### src/rtl/vga_timing_gen.sv
// Parametrised VGA raster timing generator: h/v counters, region decode, and a
// clock-enabled output pipeline that keeps syncs, video, coordinates and strobes aligned.
module vga_timing_gen #(
  parameter int H_ACTIVE = 640,
  parameter int H_FP     = 16,
  parameter int H_SYNC   = 96,
  parameter int H_BP     = 48,
  parameter int V_ACTIVE = 480,
  parameter int V_FP     = 10,
  parameter int V_SYNC   = 2,
  parameter int V_BP     = 29,
  parameter bit H_POL    = 1'b0,
  parameter bit V_POL    = 1'b0,
  parameter int CW       = 11,
  parameter int PIPE_DLY = 0,
  parameter int FRAME_W  = 8
) (
  input  logic               refresh_clk,
  input  logic               rst,
  input  logic               ce,
  output logic               sync_h,
  output logic               sync_v,
  output logic               vidon,
  output logic [CW-1:0]      pixel_x,
  output logic [CW-1:0]      pixel_y,
  output logic               line_start,
  output logic               frame_start,
  output logic [FRAME_W-1:0] frame_cnt
);

  localparam int H_TOTAL     = H_SYNC + H_BP + H_ACTIVE + H_FP;
  localparam int V_TOTAL     = V_SYNC + V_BP + V_ACTIVE + V_FP;
  localparam int H_ACT_START = H_SYNC + H_BP;
  localparam int H_ACT_END   = H_ACT_START + H_ACTIVE;
  localparam int V_ACT_START = V_SYNC + V_BP;
  localparam int V_ACT_END   = V_ACT_START + V_ACTIVE;

  typedef struct packed {
    logic               hs;
    logic               vs;
    logic               vid;
    logic [CW-1:0]      x;
    logic [CW-1:0]      y;
    logic               ls;
    logic               fs;
    logic [FRAME_W-1:0] fc;
  } stage_t;

  localparam stage_t STAGE_RST = '{hs: !H_POL, vs: !V_POL, vid: 1'b0, x: '0, y: '0,
                                   ls: 1'b0, fs: 1'b0, fc: '0};

  logic [CW-1:0]      hc_q, hc_d, vc_q, vc_d;
  logic [FRAME_W-1:0] frame_q, frame_d;
  logic               h_last, v_last;

  always_comb begin
    h_last  = (hc_q == CW'(H_TOTAL - 1));
    v_last  = (vc_q == CW'(V_TOTAL - 1));
    hc_d    = hc_q;
    vc_d    = vc_q;
    frame_d = frame_q;
    if (ce) begin
      hc_d = h_last ? '0 : hc_q + CW'(1);
      if (h_last) begin
        vc_d = v_last ? '0 : vc_q + CW'(1);
        if (v_last) begin
          frame_d = frame_q + FRAME_W'(1);
        end
      end
    end
  end

  always_ff @(posedge refresh_clk or negedge rst) begin
    if (!rst) begin
      hc_q    <= '0;
      vc_q    <= '0;
      frame_q <= '0;
    end else begin
      hc_q    <= hc_d;
      vc_q    <= vc_d;
      frame_q <= frame_d;
    end
  end

  // Region decode of the current counter value; becomes stage 0 of the pipeline.
  stage_t dec;
  logic   h_act, v_act;

  always_comb begin
    dec    = STAGE_RST;
    h_act  = (hc_q >= CW'(H_ACT_START)) && (hc_q < CW'(H_ACT_END));
    v_act  = (vc_q >= CW'(V_ACT_START)) && (vc_q < CW'(V_ACT_END));
    dec.hs = (hc_q < CW'(H_SYNC)) ? H_POL : !H_POL;
    dec.vs = (vc_q < CW'(V_SYNC)) ? V_POL : !V_POL;
    dec.vid = h_act && v_act;
    dec.x  = (h_act && v_act) ? hc_q - CW'(H_ACT_START) : '0;
    dec.y  = (h_act && v_act) ? vc_q - CW'(V_ACT_START) : '0;
    dec.ls = (hc_q == '0);
    dec.fs = (hc_q == '0) && (vc_q == '0);
    dec.fc = frame_q;
  end

  stage_t pipe_q [PIPE_DLY+1];
  stage_t pipe_d [PIPE_DLY+1];

  generate
    for (genvar gi = 0; gi <= PIPE_DLY; gi++) begin : g_pipe
      if (gi == 0) begin : g_head
        assign pipe_d[gi] = ce ? dec : pipe_q[gi];
      end else begin : g_tail
        assign pipe_d[gi] = ce ? pipe_q[gi-1] : pipe_q[gi];
      end

      always_ff @(posedge refresh_clk or negedge rst) begin
        if (!rst) begin
          pipe_q[gi] <= STAGE_RST;
        end else begin
          pipe_q[gi] <= pipe_d[gi];
        end
      end
    end
  endgenerate

  assign sync_h      = pipe_q[PIPE_DLY].hs;
  assign sync_v      = pipe_q[PIPE_DLY].vs;
  assign vidon       = pipe_q[PIPE_DLY].vid;
  assign pixel_x     = pipe_q[PIPE_DLY].x;
  assign pixel_y     = pipe_q[PIPE_DLY].y;
  assign line_start  = pipe_q[PIPE_DLY].ls;
  assign frame_start = pipe_q[PIPE_DLY].fs;
  assign frame_cnt   = pipe_q[PIPE_DLY].fc;

endmodule

### config.mk
export PLATFORM = asap7
export DESIGN_NAME = vga_timing_gen
export DESIGN_NICKNAME = d
export VERILOG_FILES = /design/src/rtl/vga_timing_gen.sv
export SDC_FILE = /design/constraint.sdc
export NUM_CORES = 1
export LEC_CHECK = 0
export BUFFER_PORTS_ARGS = -buffer_cell BUFx4_ASAP7_75t_R
export CAP_MARGIN = 20
export CORE_ASPECT_RATIO = 0.5
export CORE_UTILIZATION = 61
export CORNER = TC
export CTS_BUF_LIST = BUFx8_ASAP7_75t_R
export DETAILED_ROUTE_END_ITERATION = 7
export GPL_TIMING_DRIVEN = 0
export MAX_ROUTING_LAYER = M5
export PLACE_DENSITY_LB_ADDON = 0.12
export SYNTH_ARGS = -nofsm -noshare
export SYNTH_HDL_FRONTEND = slang
export SYNTH_SLANG_ARGS = --single-unit
### constraint.sdc
# times in ps, capacitances in fF
create_clock -name refresh_clk -period 470 [get_ports refresh_clk]
set_clock_uncertainty 20 [all_clocks]
set_input_delay 94 -clock refresh_clk [delete_from_list [all_inputs] [get_ports refresh_clk]]
set_output_delay 94 -clock refresh_clk [all_outputs]
set_load 5 [all_outputs]
# == Word level (Yosys, flattened, before mapping) ==
# Index checks and enable logic that the tools add are counted.
# word_totals
reg_bits,65
input_bits,3
output_inout_bits,35
wordCells,38
# classes
addsub,5
order_cmp,6
n_eq_ne,2
mux,6
reduce_logical,8
# op_table
cell,n
$mux W11,4
$add A11 B1 Y11 const B,2
$eq A11 B10 Y1 const B,2
$logic_not A11 Y1,2
$ge A11 B5 Y1 const B,1
$ge A11 B8 Y1 const B,1
$lt A11 B10 Y1 const B,1
$lt A11 B2 Y1 const B,1
$lt A11 B7 Y1 const B,1
$lt A11 B9 Y1 const B,1
$sub A11 B5 Y11 const B,1
$sub A11 B8 Y11 const B,1
$add A8 B1 Y8 const B,1
$logic_and A1 B1 Y1,4
$reduce_and A3 Y1,1
$mux W1,2
$reduce_and A2 Y1,1

# == Logic depth before layout (Yosys ltp) ==
# Gate-level depths: netlist of run 1.
# depth
ltp_word,4
ltp_mapped,9
mapped_depth_nobuf,5

# == Worst setup path before layout of run 1 ==
# OpenSTA, ideal clock, no wires.
# synth_path
path_type,input to register
startpoint,input port ce
endpoint,register vc_q[8]
setup_time_ps,18.9
arrival_time_ps,303.9
required_time_ps,431.1
setup_slack_ps,127.2
stages,7
path_cell_list,INVx1 OR5x1 BUFx3 OR2x2 BUFx3 OR5x1 XOR2x2
# synth_via
elab_chain_cells,1
# synth_rtl
element,line_no,text
"start, declared",20,"input logic ce,"
$reduce_and A2 Y1 (no source line),-,
"end signal, assigned",80,vc_q <= vc_d;
"end, declared",52,"logic [CW-1:0] hc_q, hc_d, vc_q, vc_d;"
# Every way passes these cells.
# A chain may end at the register's enable or synchronous reset.

# == Worst setup path after layout of run 1 ==
# layout_path
startpoint,register hc_q[0]
endpoint,register vc_q[8]
# layout_via
elab_chain_cells,2
# layout_rtl
element,line_no,text
"start, declared",52,
"start signal, assigned",75,hc_q <= '0;
"start signal, assigned",79,hc_q <= hc_d;
$eq A11 B10 Y1,57,h_last = (hc_q == CW'(H_TOTAL - 1));
$reduce_and A2 Y1 (no source line),-,
# Every way passes these cells.

==> results of run 1 <==
[state kept, by name (all words and copies together), names as in the netlist]
signal,flops
pixel_x,10
line_start,1
sync_v,1
frame_cnt,8
frame_q,8
frame_start,1
sync_h,1
pixel_y,9
vc_q,11
hc_q,11
vidon,1
[worst max-delay path: cells and delay by family, from the launching register on]
family	cells	cell delay, ps
and+or+nand+nor	4	162
DFF	1	72
buffers and inverters	2	54
xor gates and xnor gates	1	36
[cell type report]
type / count / area [um^2]
Tie cell: 65 / 2.84
Inverter: 47 / 2.07
Buffer: 25 / 2.32
Timing Repair Buffer: 34 / 3.47
Sequential cell: 62 / 23.5
Clock inverter: 2 / 0.117
Tap cell: 44 / 1.28
Multi-Input combinational cell: 175 / 19.8
Clock buffer: 11 / 1.92
Fill cell: 377 / 16.8
[layer usage]
layer  wire length [um]  track usage, %  vias to the layer above  part of all wire, %
M1                    -               -                     1167                    -
M2                  321            21.5                     1740                   38
M3                  411            18.1                      225                   48
M4                  100            4.10                       28                   12
M5                   21            2.56                        0                  2.5
M6                    0               -                        0                    0
M7                    0               -                        -                    0
[path summary, 6_finish.rpt]
kind,to,slack [ps]
min in group asynchronous,frame_cnt[2],44
max in group asynchronous,sync_v,287
min reg2reg,pixel_y[5],36
max,vc_q[8],106
min,pixel_y[5],36
max reg2reg,vc_q[8],106
[cells in the mapped netlist, types with 2 or more instances]
| cell | count | share of area, % |
|---|---|---|
| INVx1 | 46 | 4.2 |
| OR5x1 | 8 | 2.0 |
| OR4x1 | 5 | 1.1 |
| AND2x2 | 5 | 0.92 |
| XOR2x2 | 16 | 5.4 |
| AOI211x1 | 2 | 0.73 |
| OR3x1 | 15 | 2.7 |
| NAND2x1 | 24 | 4.4 |
| OAI21x1 | 5 | 1.2 |
| OAI22x1 | 18 | 5.5 |
| OA21x2 | 12 | 2.6 |
| BUFx3 | 6 | 1.1 |
| AO21x1 | 8 | 1.5 |
| AOI21x1 | 5 | 1.2 |
| BUFx6f | 3 | 0.92 |
| NOR2x1 | 6 | 1.1 |
| BUFx2 | 15 | 2.3 |
| OA211x2 | 2 | 0.49 |
| OR2x2 | 10 | 1.8 |
| AND4x1 | 9 | 1.9 |
| AND3x1 | 8 | 1.5 |
| XNOR2x2 | 13 | 4.4 |
| DFFASRHQNx1 | 62 | 49 |
[report_power, final]
group	total, mW	internal, mW	switching, mW
Clock	0.134	0.0799	0.0543
Sequential	0.170	0.150	0.0204
Combinational	0.162	0.0767	0.0851
Total	0.466	0.306	0.160
[metrics by stage]
step                cell area (um^2)  utilization, %  total power, mW  setup WS [ps]  hold WS [ps]
global placement                55.2            74.6            0.330           92.2          36.7
detailed placement              55.2            74.6            0.334           90.0          36.8
finish                          57.3            77.3            0.466            106          36.5
floorplan                       50.5               -            0.303            127          34.0
global route                    57.3            77.3            0.480           99.5          38.0
CTS                             57.3            77.3            0.468            107          36.5
[kinds of logic after synthesis]
logic type / after synthesis / share of synthesized area (%)
flip-flops: 62 / 49.2
AND/OR/NAND/NOR: 93 / 18.2
other: 2 / 0.183
buffers and inverters: 72 / 9.19
XOR/XNOR: 29 / 9.74
AO/OA/AOI/OAI: 53 / 13.4
==> metrics.md, run 1 <==
| Metric | Value |
|---|---|
| Rows | 22 |
| TritonCTS clock tree | done |
| Via density | approximately 6.8 |
| Leakage Power | 42.1 nW |
| Slew Limit Headroom | 44.2% |
| Final setup vio count | 0 |
| Fraction of layout cells with a size suffix above 1 | 31.4% |
| Setup repair bufs after CTS | 0 |
| Post-Syn Area | 47.7 um^2 |
| CTS Buf Count | 9 |
| Worst-Skew Late Latency | 53 ps |
| Synth warn | 1 |
| R2R depth | 7 |
| GRT Util Overall | 12.3% |
| Post-synth ARST share | 100% |
| Area of the die | approximately 120 um^2 |
| Slowest stage cell, crit path | DFFASRHQNx1 |
| Mean post-synth cell area | 0.153 um^2 |
| CORE AREA | 74.1 um^2 |
| Die width | approximately 15 um |
| Drt first pass iters | 3 |
| CP required | between 400 and 500 ps |
| Synth-to-Final Area Change | 20.0% |
| Setup TNS | 0 ps |
| Root Buffer Master | BUFx8 |
| RSZ-0062 raised after global routing | no |
| Placed cells | 452 |
| Setup CP Type | register to register |
| H-tree levels | 3 |
| Gr ovfl total | 0 |
| Crit-path max cell delay | 72 ps |
| ANT cells | 0 |
| Final Max Slew Viols | 0 |
| Post-synth cell types | 31 |
| Detail Route Antenna Nets | 0 |
| Largest net degree at the start of global routing | 63 |
| Seq/Total Area, Yosys | 49.2% |
| DR iter-0 viols | 93 |
| Start point of the worst hold path | pixel_y[5] |
| Post-Syn Instances | roughly 310 |
| Status | completed |
| Primary FF master, synth | DFFASRHQNx1 |
| # hold bufs at CTS | 0 |
| CP endpoint kind | register |
| Worst path arrival time | 379 ps |
| Fmax | 2740 MHz |
| Final Net Count | roughly 420 |
| Hold-critical path depth | 1 |
| Max-cap violations | 0 |
| DR WL/cell | 1.84 um |
| Worst min-delay path class | register to register |
| CP cell instances | OR2x2 > OR5x1 > BUFx3 > OR2x2 > BUFx3 > OR5x1 > XOR2x2 |
| # port buffers | 34 |
| Starting Density | ~64% |
| Count of final hold-check violations | 0 |
| CP Max Fanout | 10 |
| GPL Wtd Cong | 0.598 |
| Clock Path Buffers | 2 |
| Least-Margin Pin Slew | 179 ps |
| Dpl hpwl | between 600 and 700 um |
| Register bit count reported by yosys | 62 |
| I/O Pins | 38 |
| Die H | between 8 and 9 um |
| Non-filler cells in the finished layout | 465 |
| Vias in the first global route | 2864 |
| Clock sinks | 62 |
| Worst reg2reg path startpoint | hc_q[0] |
| Cell area power density | slightly above 8000 nW/um^2 |
| Global-route wire length before repair | 1.40 mm |
| Worst Setup Start Kind | register |
| Final WL | 855 um |
| Post_cts resized | 0 |
| Final critical-path required period | 364 ps |
| Via count | 3160 |
| Period utilization | 77.5% |
| Commonest non-fill, non-tap cells in the layout | DFFASRHQNx1 (62), TIEHIx1 (62), INVx1 (46) |
| Maximum VDD drop | 4.41 mV |
| DRC violation count after routing | 0 |
| Worst-path clk slew | 14 ps |
| CP Launch Point | hc_q[0] |
Power figures use the tool's default switching activity.
==> run 2: changes to the inputs <==
clock period = 340 ps   (was 470 ps; I/O delays follow)
==> run 2 against run 1 <==
Design area increased by 3.6%. Critical path depth increased by 1. Combinational power increased by 67%. Utilization increased by 2.8 points. Power increased by 44%. Clock power increased by 25%. First-iteration DRC count decreased by 33%. Register-to-register slack got worse by 100 ps.
==> metrics.md, run 2 (synthesized netlist as in run 1, its figures left out) <==
| Metric | Value |
|---|---|
| Final Util | 80.1% |
| Commonest non-fill, non-tap cells in the layout | DFFASRHQNx1 (62), TIEHIx1 (62), INVx1 (50) |
| Placed cells | 452 |
| CTS Buf Count | 9 |
| Synth-to-Final Area Change | 24.3% |
| # port buffers | 34 |
| DP Area | 55.3 um^2 |
| DR WL/cell | ~1.8 um |
| CP required | 354 ps |
| Via count | 3263 |
| Cell area power density | 11300 nW/um^2 |
| Final critical-path required period | 335 ps |
| GPL Wtd Cong | 0.585 |
| Cell area after layout | roughly 59 um^2 |
| CP Max Fanout | 10 |
| GRT Util Overall | between 10% and 20% |
| Clock Path Buffers | 2 |
| Gr ovfl total | 0 |
| Rows | 22 |
| Final Net Count | 445 |
| Worst-Skew Late Latency | 52 ps |
| Final WL | 901 um |
| Detail Route Antenna Nets | 0 |
| Vias in the first global route | 3011 |
| DR iter-0 viols | 62 |
| Worst path arrival time | 349 ps |
| Via density | roughly 6.7 |
| TritonCTS clock tree | done |
| Clock sinks | between 60 and 70 |
| Status | completed |
| Slew Limit Headroom | between 50% and 60% |
| Clock network fraction of total power | 25.1% |
| Worst Setup Start Kind | register |
| Power Internal | 0.440 mW |
| Largest net degree at the start of global routing | 63 |
| Final Power | around 0.67 mW |
| Drt first pass iters | 3 |
| Die width | ~15 um |
| Die H | just over 8 um |
| Non-filler cells in the finished layout | 490 |
| Leakage Power | 45.5 nW |
| Fraction of layout cells with a size suffix above 1 | 34.3% |
| H-tree levels | 3 |
| Period utilization | between 90% and 100% |
| Root Buffer Master | BUFx8 |
| CORE AREA | 74.1 um^2 |
| Worst-path clk slew | between 10 and 15 ps |
| Sw power | 0.231 mW |
| DRC violation count after routing | 0 |
| Count of final hold-check violations | 0 |
| CP endpoint kind | register |
| Setup TNS | 0 ps |
| Setup CP Type | register to register |
| Comb power frac | 40.4% |
| ANT cells | 0 |
| I/O Pins | 38 |
| Switch share | 34.5% |
| Maximum VDD drop | 5.95 mV |
| Fill count | 346 |
| Fmax | between 2000 and 3000 MHz |
| CP Launch Point | hc_q[5] |
| Sequential group share of total power | between 30% and 40% |
| # hold bufs at CTS | 0 |
| Starting Density | 64.4% |
| Max-cap violations | 0 |
| Final Max Slew Viols | 0 |
| Worst min-delay path class | primary input to asynchronous set/reset pin |
| Final setup vio count | 0 |
| Least-Margin Pin Slew | 153 ps |
| Global-route wire length before repair | 1.44 mm |
| Worst reg2reg path startpoint | hc_q[5] |
| Dpl hpwl | 610 um |
| Area of the die | 120 um^2 |
==> run 2: cell types whose count changed in the layout (fill, tap and decap cells not counted), sizes merged <==
| cell | delta |
|---|---|
| INV | +4 |
| BUF | +21 |
==> run 2: worst max-delay path: stages (launching register included) <==
cell and delay (ps):
DFFASRHQNx1 58, BUFx6f 21, BUFx3 20, AND4x1 37
NAND2x1 19, OR2x2 30, BUFx6f 22, OR5x1 50
XOR2x2 36
==> run 2: layout make-up <==
class,count,area [um^2],area share (%)
sequential,62,23.5,39.6
multi-input combinational,175,19.8,33.3
timing repair buffer,58,5.63,9.48
tie,65,2.84,4.79
buffer,24,2.41,4.05
inverter,47,2.07,3.49
clock buffer,9,1.57,2.65
tap,44,1.28,2.16
clock inverter,6,0.292,0.491
==> run 2: repair_timing <==
| action | CTS | global route |
|---|---|---|
| pin swaps | 2 | 3 |
| setup buffers | 9 | 15 |
| gates resized for setup | 3 | 0 |
| setup endpoints to repair | 20 | 14 |
==> run 2: worst paths after layout <==
kind | depth (start not counted) | slack (ps) | endpoint
min reg2reg | 1 | 36 | pixel_x[5]
min | 1 | 22 | frame_cnt[2]
max reg2reg | 8 | 5 | vc_q[8]
max in group asynchronous | 1 | 197 | sync_h
max | 8 | 5 | vc_q[8]
min in group refresh_clk | 1 | 36 | pixel_x[5]
==> run 2: metrics by stage <==
| stage | setup slack, ps | hold slack [ps] |
|---|---|---|
| after floorplan | 0.272 | 21.3 |
| after global placement | -10.9 | 36.5 |
| after detailed placement | -15.2 | 37.1 |
| after CTS | 1.72 | 25.2 |
| after global routing | -0.0639 | 23.5 |
| final | 4.96 | 22.2 |
==> run 2: power groups by stage <==
stage,clock [mW],combinational (mW),sequential (mW)
4_1_cts,0.170,0.247,0.230
5_1_grt,0.176,0.281,0.233
3_5_place_dp,0,0.222,0.238
6_report,0.168,0.271,0.231
3_3_place_gp,0,0.220,0.237
2_1_floorplan,0,0.184,0.234
==> run 2: per-layer routing <==
layer | GRT usage (%) | wire length (um) | share of wire (%) | vias to the layer above
M5 | 2.74 | 22 | 2.4 | 0
M7 | - | 0 | 0 | -
M4 | 3.38 | 104 | 12 | 29
M3 | 19.6 | 449 | 50 | 236
M2 | 21.2 | 325 | 36 | 1783
M1 | - | - | - | 1215
M6 | - | 0 | 0 | 0
